[src/rtl/pwm_scheduler.sv]
`default_nettype none
// ============================================================================
// Module   : pwm_scheduler
// Brief    : 16-channel shared-duty PWM with staged config applied at period
//            boundaries (or immediately when idle).
// Revision : 1.0 - initial release
// ============================================================================
module pwm_scheduler #(
  parameter int PRESCALE = 4
) (
  input  logic        clk,
  input  logic        rst_n,
  input  logic [15:0] cfg_en_out,
  input  logic [15:0] cfg_en_pwm,
  input  logic [7:0]  cfg_duty,
  input  logic        cfg_valid,
  output logic        cfg_ack,
  output logic [15:0] pwm_out,
  output logic        period_start,
  output logic        pending
);

  localparam int                 c_PRE_W   = (PRESCALE > 1) ? $clog2(PRESCALE) : 1;
  localparam logic [c_PRE_W-1:0] c_PRE_MAX = c_PRE_W'(PRESCALE - 1);
  localparam logic [c_PRE_W-1:0] c_PRE_ONE = c_PRE_W'(1);

  localparam logic [0:0] S_IDLE = 1'b0;
  localparam logic [0:0] S_RUN  = 1'b1;

  logic [0:0]         r_state;
  logic [c_PRE_W-1:0] r_presc;
  logic [7:0]         r_cnt;
  logic [15:0]        r_stg_en_out;
  logic [15:0]        r_stg_en_pwm;
  logic [7:0]         r_stg_duty;
  logic [15:0]        r_act_en_out;
  logic [15:0]        r_act_en_pwm;
  logic [7:0]         r_act_duty;
  logic               r_pending;
  logic               r_ack;
  logic               r_period_start;
  logic [15:0]        r_pwm_out;

  logic               w_tick;
  logic               w_boundary;
  logic               w_apply;
  logic [15:0]        w_next_en_out;
  logic               w_next_run;
  logic [15:0]        w_level;

  always_comb begin
    w_tick        = (r_state == S_RUN) && (r_presc == c_PRE_MAX);
    w_boundary    = w_tick && (r_cnt == 8'hFF);
    // Idle applies as soon as something is staged; run waits for the wrap.
    w_apply       = r_pending && ((r_state == S_IDLE) || w_boundary);
    w_next_en_out = w_apply ? r_stg_en_out : r_act_en_out;
    w_next_run    = (w_next_en_out != 16'h0000);
  end

  always_comb begin
    w_level = 16'h0000;
    for (int i = 0; i < 16; i++) begin
      if (!r_act_en_out[i])          w_level[i] = 1'b0;
      else if (!r_act_en_pwm[i])     w_level[i] = 1'b1;
      else if (r_act_duty == 8'hFF)  w_level[i] = 1'b1;
      else if (r_act_duty == 8'h00)  w_level[i] = 1'b0;
      else                           w_level[i] = (r_cnt < r_act_duty);
    end
  end

  always_ff @(posedge clk or negedge rst_n) begin
    if (!rst_n) begin
      r_stg_en_out <= 16'h0000;
      r_stg_en_pwm <= 16'h0000;
      r_stg_duty   <= 8'h00;
      r_pending    <= 1'b0;
    end else begin
      if (cfg_valid) begin
        r_stg_en_out <= cfg_en_out;
        r_stg_en_pwm <= cfg_en_pwm;
        r_stg_duty   <= cfg_duty;
      end
      // A strobe coinciding with an apply keeps the new values staged.
      if (cfg_valid)    r_pending <= 1'b1;
      else if (w_apply) r_pending <= 1'b0;
    end
  end

  always_ff @(posedge clk or negedge rst_n) begin
    if (!rst_n) begin
      r_act_en_out   <= 16'h0000;
      r_act_en_pwm   <= 16'h0000;
      r_act_duty     <= 8'h00;
      r_state        <= S_IDLE;
      r_ack          <= 1'b0;
      r_period_start <= 1'b0;
    end else begin
      if (w_apply) begin
        r_act_en_out <= r_stg_en_out;
        r_act_en_pwm <= r_stg_en_pwm;
        r_act_duty   <= r_stg_duty;
      end
      r_state        <= w_next_run ? S_RUN : S_IDLE;
      r_ack          <= w_apply;
      r_period_start <= w_next_run && ((r_state == S_IDLE) || w_boundary);
    end
  end

  always_ff @(posedge clk or negedge rst_n) begin
    if (!rst_n) begin
      r_presc <= '0;
      r_cnt   <= 8'h00;
    end else if ((r_state == S_IDLE) || !w_next_run) begin
      r_presc <= '0;
      r_cnt   <= 8'h00;
    end else if (w_tick) begin
      r_presc <= '0;
      r_cnt   <= r_cnt + 8'h01;
    end else begin
      r_presc <= r_presc + c_PRE_ONE;
    end
  end

  always_ff @(posedge clk or negedge rst_n) begin
    if (!rst_n) r_pwm_out <= 16'h0000;
    else        r_pwm_out <= w_level;
  end

  assign cfg_ack      = r_ack;
  assign pwm_out      = r_pwm_out;
  assign period_start = r_period_start;
  assign pending      = r_pending;

endmodule
`default_nettype wire

[config.mk]
export PLATFORM = ihp-sg13g2
export DESIGN_NAME = pwm_scheduler
export DESIGN_NICKNAME = d
export VERILOG_FILES = /design/src/rtl/pwm_scheduler.sv
export SDC_FILE = /design/constraint.sdc
export NUM_CORES = 1
export LEC_CHECK = 0
export ABC_CLOCK_PERIOD_IN_PS = 1350
export BUFFER_PORTS_ARGS = -buffer_cell sg13g2_buf_2
export CORE_MARGIN = 22
export CORE_UTILIZATION = 45
export CTS_CLUSTER_DIAMETER = 50
export DETAILED_ROUTE_END_ITERATION = 6
export PLACE_DENSITY_LB_ADDON = 0.15
export SLEW_MARGIN = 20
export SYNTH_ARGS = -nofsm -noshare
export SYNTH_HDL_FRONTEND = slang
export SYNTH_SLANG_ARGS = --single-unit
[constraint.sdc]
create_clock -name clk -period 1.35 [get_ports clk]
set_input_delay 0.0675 -clock clk [delete_from_list [all_inputs] [get_ports clk]]
set_output_delay 0.0675 -clock clk [all_outputs]
set_load 0.005 [all_outputs]
==> impl_metrics.json, run 1 <==
{
  "port_buffers": 61,
  "synth_top_area_share": 0.618,
  "cp_max_fo": 8,
  "fmax_ghz": 0.804,
  "multiInputGateArea_um2": 2860,
  "drv_slew": 0,
  "finalWeightedCongestion": 0.526,
  "relSlewSlack": 0.881,
  "synth_warnings": 1,
  "global_route.usage.total": 0.0605,
  "nets": 565,
  "first_pass_iters": 4,
  "maxCapViolCount": 0,
  "final_cell_mix": "dfrbpq_1 (110), mux2_1 (79), buf_2 (73), dlygate4sd3_1 (41), buf_1 (35)",
  "seq_area_um2": 5390,
  "hpwl_um": 10900,
  "synth-seq-cells": 110,
  "final_hold_viol_count": 0,
  "rows": 36,
  "period_share": 0.921,
  "routedWlPerCell_um": 27.2,
  "failed_checks": "fanout limit",
  "clk_pin_slew_ns": 0.03,
  "final_common_cell": "dfrbpq_1",
  "crit_required_ns": 1.51,
  "drc": 0,
  "finalSetupViolCount": 0,
  "final_antenna_net_count": 0,
  "synth_nets": 412,
  "dp_slack_ns": 0.0478,
  "drt_iter0_drc": 91,
  "clock_latency_ns": 0.29,
  "layout-drive-gt1-share": 0.195,
  "startpoint_type": "register",
  "area.growth.synth_to_final_pct": 24.5,
  "arrival_ns": 1.41,
  "avgSynthCellArea_um2": 23.6,
  "grt_max_degree": 17,
  "powerDensity_nw_per_um2": 973,
  "taps": 0,
  "die-area_um2": 33500,
  "skew_ns": 0.00442,
  "cts.sinks": 110,
  "worst_pin_slew_ns": 0.298,
  "htreeDepth": 4,
  "ys_types": 28,
  "cts_buffers": 17,
  "die_y_um": 183,
  "ioPinCount": 62,
  "gr-total-overflow": 0,
  "grt_pass1_vias": 3558,
  "viasPerCell": 6.07,
  "antenna_found_initial": 0,
  "outcome": "finished with violations",
  "vias": 3168,
  "syn_area_um2": 8710,
  "yosysSeqAreaShare": 0.618,
  "setup.worst_path.end_class": "register",
  "p_leak_nw": 593,
  "detail_route.wirelength_um": 14200,
  "yosysTopAreaCell": "dfrbpq_1",
  "initial_utilization": 0.462,
  "nFillCells": 941,
  "core_um2": 18900,
  "hold_path_class": "input pin to register",
  "die_w_um": 183,
  "yosys-top-cells-area": "dfrbpq_1 (62%), mux2_1 (16%), nand3_1 (2.3%)",
  "grt_pass1_wl_um": 22900,
  "period_minus_slack_ns": 1.24,
  "critPathKind": "register to register",
  "worst_slack_ns": 0.107,
  "root_buffer": "buf_8",
  "rsz0062_at_grt": "no",
  "antennaDiodeCount": 0,
  "clockBufferDepth": 2,
  "cts_tree": "done",
  "synthCells": 369,
  "drv_fanout": 1,
  "vdd_drop_max_mv": 12.4,
  "fin_tns_setup_ns": 0
}
==> where the power goes <==
group          switching, W  internal, W  total (W)
Clock              0.000875      0.00178    0.00265
Combinational      0.000746     0.000978    0.00172
Sequential         0.000455      0.00573    0.00618
==> worst paths after layout <==
| path | from | endpoint | slack (ns) | cells past startpoint |
|---|---|---|---|---|
| worst max-delay path | r_cnt[4] | pwm_out[2] | 0.11 | 7 |
| worst min-delay path | cfg_valid | pending | 0.02 | 2 |
| worst max register to register | r_cnt[4] | pwm_out[2] | 0.11 | 7 |
| worst min register to register | r_act_en_pwm[13] | r_act_en_pwm[13] | 0.31 | 1 |
| max in group asynchronous | rst_n | r_act_duty[1] | 0.50 | 4 |
| min in group asynchronous | rst_n | r_stg_en_pwm[13] | 0.35 | 2 |
==> cell usage after synthesis <==
master,n
nor2b_1,4
nor3_1,8
mux2_1,79
nor3_2,1
nor4_1,8
xor2_1,6
mux2_2,3
a221oi_1,4
a21oi_1,2
buf_8,2
nand3b_1,1
nand4_1,7
buf_2,6
nand3_1,22
o21ai_1,19
nor2_1,2
buf_1,9
xnor2_1,2
dfrbpq_1,110
inv_2,1
inv_1,21
and2_1,17
and4_1,4
nand2_1,4
buf_16,4
nand2b_1,6
a22oi_1,16
a21o_1,1
==> cell families after synthesis <==
family	share of synthesized area
DFF	0.618
buffers and inverters	0.0539
xor gates and xnor gates	0.0133
muxes	0.171
and+or+nand+nor	0.0931
AOI/OAI and AO/OA	0.0499
==> critical path: stages (launching register included) <==
cell and delay (ns):
dfrbpq_1 0.19, buf_1 0.13, nand2b_1 0.10, nand4_1 0.12
a221oi_1 0.16, buf_2 0.19, buf_4 0.14, o21ai_1 0.08
==> metrics by stage <==
step,total power [W],area [um^2],std cells,utilization,hold slack (ns)
final,0.0106,10800,522,0.575,0.0182
after global routing,0.0110,10800,522,0.575,0.0227
after CTS,0.0106,10800,519,0.573,0.0166
after detailed placement,0.00789,9390,459,0.497,0.257
after global placement,0.00785,9390,459,0.497,0.256
after floorplan,0.00719,8710,369,-,0.165
==> sequential cells by signal, summed over array words and instances (netlist names) <==
signal        flops
cfg_ack           1
r_stg_duty        8
r_act_en_out     16
pending           1
r_stg_en_pwm     16
r_presc           2
r_cnt             8
period_start      1
r_act_en_pwm     16
r_state           1
r_stg_en_out     16
pwm_out          16
r_act_duty        8
==> what timing repair did <==
item | in CTS | in global routing
resized for setup | 0 | 1
hold buffers | 41 | 0
setup endpoints to repair | 0 | 28
setup buffers | 0 | 3
endpoints found under the hold margin | 42 | 0
==> routing by layer <==
layer	vias to the layer above	wire length, um	GRT usage
Metal1	1713	-	-
Metal2	1404	6570	0.132
Metal3	49	7200	0.111
Metal4	2	381	0
Metal5	-	30	0
==> final cells by class <==
type | count | share of cell area
Clock buffer | 17 | 0.0691
Multi-Input combinational cell | 216 | 0.263
Timing Repair Buffer | 155 | 0.158
Inverter | 22 | 0.0112
Sequential cell | 110 | 0.497
Clock inverter | 2 | 0.00100
Note: power is estimated with default switching activity, not from simulation.
==> inputs of run 2 (changes only) <==
--- a/config.mk
+++ b/config.mk
@@ -7,6 +7,8 @@
 export LEC_CHECK = 0
 export ABC_CLOCK_PERIOD_IN_PS = 1350
 export BUFFER_PORTS_ARGS = -buffer_cell sg13g2_buf_2
+export CELL_PAD_IN_SITES_DETAIL_PLACEMENT = 1
+export CELL_PAD_IN_SITES_GLOBAL_PLACEMENT = 1
 export CORE_MARGIN = 22
 export CORE_UTILIZATION = 45
 export CTS_CLUSTER_DIAMETER = 50
==> impl_metrics.json, run 2 (same netlist as run 1, synthesis figures left out) <==
{
  "outcome": "finished with violations",
  "failed_checks": "fanout limit",
  "dp.cells": 465,
  "maxCapViolCount": 0,
  "path_depth": 6,
  "grt_pass1_wl_um": 25100,
  "ioPinCount": 62,
  "die_w_um": 183,
  "drt_iter0_drc": 142,
  "vias": 3259,
  "startpoint_type": "register",
  "hold_path_class": "input pin to register",
  "vdd_drop_max_mv": 9.89,
  "routedWlPerCell_um": 29.8,
  "whs_path_depth": 2,
  "arrival_ns": 1.44,
  "crit_required_ns": 1.52,
  "nets": 568,
  "whs_ns": 0.0452,
  "finalWeightedCongestion": 0.524,
  "drv_slew": 0,
  "clk_pin_slew_ns": 0.03,
  "drc": 0,
  "nFillCells": 1085,
  "viasPerCell": 6.21,
  "htreeDepth": 4,
  "antennaDiodeCount": 0,
  "cts_buffers": 17,
  "global_route.usage.total": 0.0671,
  "final_cell_mix": "dfrbpq_1 (110), mux2_1 (79), buf_2 (72), buf_1 (41), dlygate4sd3_1 (40)",
  "r2r_cells": 6,
  "grt_max_degree": 17,
  "cp_cell_sequence": "nand4_1 > nor3_2 > a21o_1 > buf_4 > buf_1 > mux2_1",
  "critPathTopFamily": "simple AND/OR/NAND/NOR gates",
  "layout-drive-gt1-share": 0.189,
  "rows": 36,
  "multiInputGateArea_um2": 2860,
  "period_minus_slack_ns": 1.27,
  "finalSetupViolCount": 0,
  "initial_utilization": 0.462,
  "finalNonFillerCells": 525,
  "p_leak_nw": 550,
  "cp_max_fo": 7,
  "fin_tns_setup_ns": 0,
  "rsz0062_at_grt": "no",
  "relSlewSlack": 0.888,
  "setup.worst_path.end_class": "register",
  "final_antenna_net_count": 0,
  "port_buffers": 61,
  "clockBufferDepth": 2,
  "period_share": 0.939,
  "drv_fanout": 1,
  "die-area_um2": 33500,
  "critPathKind": "register to register",
  "cts.sinks": 110,
  "powerDensity_nw_per_um2": 984,
  "final_common_cell": "dfrbpq_1",
  "die_y_um": 183,
  "final_hold_viol_count": 0,
  "fmax_ghz": 0.789,
  "taps": 0,
  "critical-path-max-stage-delay_ns": 0.22,
  "grt_pass1_vias": 3658,
  "antenna_found_initial": 0,
  "cpMaxStageDelayCell": "dfrbpq_1",
  "skew_ns": 0.00912,
  "path_buf_inv": 2,
  "cts_tree": "done",
  "first_pass_iters": 4,
  "detail_route.wirelength_um": 15700,
  "seq_area_um2": 5390,
  "core_um2": 18900,
  "root_buffer": "buf_8",
  "worst_pin_slew_ns": 0.280,
  "area.growth.synth_to_final_pct": 24.3,
  "gr-total-overflow": 0,
  "clock_latency_ns": 0.30,
  "hpwl_um": 11900,
  "cts.repair.resized": 0
}
-- run 2: through the flow --
stage / util / cell area [um^2] / setup slack (ns) / total power (W)
after floorplan: - / 8710 / 0.286 / 0.00719
after global placement: 0.498 / 9410 / 0.0958 / 0.00789
after detailed placement: 0.498 / 9410 / 0.0568 / 0.00796
after CTS: 0.573 / 10800 / 0.0335 / 0.0107
after global routing: 0.574 / 10800 / 0.00827 / 0.0111
final: 0.574 / 10800 / 0.0822 / 0.0107
-- run 2: metal layers --
| layer | vias up | wire length, um | track usage | share of wire |
|---|---|---|---|---|
| Metal1 | 1715 | - | - | - |
| Metal4 | 0 | 95 | 0 | 0.0061 |
| Metal2 | 1516 | 8550 | 0.169 | 0.55 |
| Metal3 | 28 | 7020 | 0.107 | 0.45 |
| Metal5 | - | 0 | 0 | 0 |
-- run 2: final cells by class --
class | count | share of cell area
multi-input cells | 216 | 0.264
flip-flops and latches | 110 | 0.498
clock inverters | 2 | 0.00101
clock buffers | 17 | 0.0692
inverters | 22 | 0.0112
repair buffers | 158 | 0.157
-- run 2: report_power, final --
| part | internal (W) | switching, W |
|---|---|---|
| clock network | 0.00178 | 0.000895 |
| logic | 0.000967 | 0.000816 |
| registers | 0.00573 | 0.000474 |
| total | 0.00847 | 0.00218 |
-- run 2: path summary, 6_finish.rpt --
check,startpoint,endpoint,slack (ns)
min in group asynchronous,rst_n,r_stg_duty[6],0.08
max in group asynchronous,rst_n,r_cnt[7],0.87
setup / recovery,r_cnt[0],r_act_en_out[8],0.08
hold reg to reg,r_stg_en_pwm[15],r_stg_en_pwm[15],0.32
setup reg to reg,r_cnt[0],r_act_en_out[8],0.08
hold / removal,cfg_valid,pending,0.05
-- run 2: worst register-to-register path, stage delays in order (launching register included) --
cell and delay (ns):
dfrbpq_1 0.22, nand4_1 0.19, nor3_2 0.15, a21o_1 0.13
buf_4 0.14, buf_1 0.13, mux2_1 0.18
-- run 2: repair_timing --
item	CTS	global route
setup buffers	0	1
hold buffers	40	0
endpoints found under the setup margin	0	6
hold endpoints to repair	40	0
==> inputs of run 3 (changes only) <==
--- a/config.mk
+++ b/config.mk
@@ -13,6 +13,7 @@
 export CORE_UTILIZATION = 45
 export CTS_CLUSTER_DIAMETER = 50
 export DETAILED_ROUTE_END_ITERATION = 6
+export MAX_ROUTING_LAYER = Metal4
 export PLACE_DENSITY_LB_ADDON = 0.15
 export SLEW_MARGIN = 20
 export SYNTH_ARGS = -nofsm -noshare
==> impl_metrics.json, run 3 (same netlist as run 1, synthesis figures left out) <==
{
  "first_pass_iters": 4,
  "drt_iter0_drc": 151,
  "htreeDepth": 4,
  "die_y_um": 183,
  "finalInstanceArea_um2": 10800,
  "clockBufferDepth": 2,
  "dp.cells": 465,
  "initial_utilization": 0.462,
  "final_common_cell": "dfrbpq_1",
  "outcome": "finished with violations",
  "crit_required_ns": 1.52,
  "dp_slack_ns": 0.0568,
  "antennaDiodeCount": 0,
  "root_buffer": "buf_8",
  "detail_route.wirelength_um": 15700,
  "drc": 0,
  "period_minus_slack_ns": 1.27,
  "nets": 568,
  "gr-total-overflow": 0,
  "die-area_um2": 33500,
  "die_w_um": 183,
  "taps": 0,
  "grt_max_degree": 17,
  "finalWeightedCongestion": 0.635,
  "cp_max_fo": 7,
  "powerDensity_nw_per_um2": 984,
  "fmax_ghz": 0.786,
  "cts.sinks": 110,
  "clk_pin_slew_ns": 0.03,
  "place_area_um2": 9410,
  "global_route.usage.total": 0.0930,
  "hold_path_class": "input pin to register",
  "antenna_found_initial": 0,
  "critPathKind": "register to register",
  "hpwl_um": 11900,
  "rsz0062_at_grt": "no",
  "grt_pass1_wl_um": 25200,
  "layout-drive-gt1-share": 0.189,
  "finalSetupViolCount": 0,
  "period_share": 0.943,
  "ioPinCount": 62,
  "drv_fanout": 1,
  "drv_slew": 0,
  "fin_tns_setup_ns": 0,
  "clock_latency_ns": 0.30,
  "worst_slack_ns": 0.0773,
  "cts_tree": "done",
  "final_antenna_net_count": 0,
  "finalNonFillerCells": 525,
  "nFillCells": 1085,
  "vias": 3271,
  "final_cell_mix": "dfrbpq_1 (110), mux2_1 (79), buf_2 (72), buf_1 (41), dlygate4sd3_1 (40)",
  "area.growth.synth_to_final_pct": 24.3,
  "grt_pass1_vias": 3679,
  "rows": 36,
  "viasPerCell": 6.23,
  "p_leak_nw": 550,
  "arrival_ns": 1.45,
  "cts_buffers": 17,
  "failed_checks": "fanout limit",
  "core_um2": 18900,
  "relSlewSlack": 0.887,
  "routedWlPerCell_um": 29.8,
  "port_buffers": 61,
  "startpoint_type": "register",
  "worst_pin_slew_ns": 0.283,
  "total_power_w": 0.0107,
  "skew_ns": 0.00892,
  "setup.worst_path.end_class": "register",
  "vdd_drop_max_mv": 9.86,
  "maxCapViolCount": 0,
  "final_hold_viol_count": 0
}
-- run 3: path summary, 6_finish.rpt --
kind	start	to	slack, ns	depth (start not counted)
worst min-delay path	cfg_valid	pending	0.05	2
worst max register to register	r_cnt[0]	r_act_en_out[8]	0.08	6
worst min register to register	r_stg_en_pwm[15]	r_stg_en_pwm[15]	0.32	1
min in group asynchronous	rst_n	r_stg_duty[6]	0.09	2
worst max-delay path	r_cnt[0]	r_act_en_out[8]	0.08	6
max in group asynchronous	rst_n	r_cnt[7]	0.86	3
-- run 3: critical path, cell delays in order, from the launching register on --
cell and delay (ns):
dfrbpq_1 0.22, nand4_1 0.19, nor3_2 0.15, a21o_1 0.13, buf_4 0.14, buf_1 0.13, mux2_1 0.18
-- run 3: layout make-up --
cell class | instances | area, um^2 | area share
sequential | 110 | 5390 | 0.498
multi-input combinational | 216 | 2860 | 0.264
timing repair buffer | 158 | 1700 | 0.157
clock buffer | 17 | 749 | 0.0692
inverter | 22 | 122 | 0.0112
clock inverter | 2 | 10.9 | 0.00101
-- run 3: per-layer routing --
metal   GRT usage  routed length [um]  vias to the layer above
Metal2      0.167                8550                     1535
Metal3      0.107                7020                       24
Metal1          -                   -                     1712
Metal5          -                   0                        -
Metal4          0                  88                        0
-- run 3: through the flow --
stage	hold slack, ns	utilization
6_report	0.0486	0.574
5_1_grt	0.0659	0.574
4_1_cts	0.0402	0.573
3_5_place_dp	0.258	0.498
3_3_place_gp	0.256	0.498
2_1_floorplan	0.165	-
-- run 3: where the power goes --
| part | switching (W) | internal, W | total, W |
|---|---|---|---|
| Clock | 0.000896 | 0.00178 | 0.00267 |
| Sequential | 0.000470 | 0.00573 | 0.00620 |
| Combinational | 0.000818 | 0.000967 | 0.00178 |
-- run 3: what timing repair did --
| action | in CTS | in global routing |
|---|---|---|
| setup endpoints to repair | 0 | 6 |
| gates resized for setup | 0 | 0 |
| hold buffers | 40 | 0 |
| hold endpoints to repair | 40 | 0 |
| setup buffers | 0 | 1 |
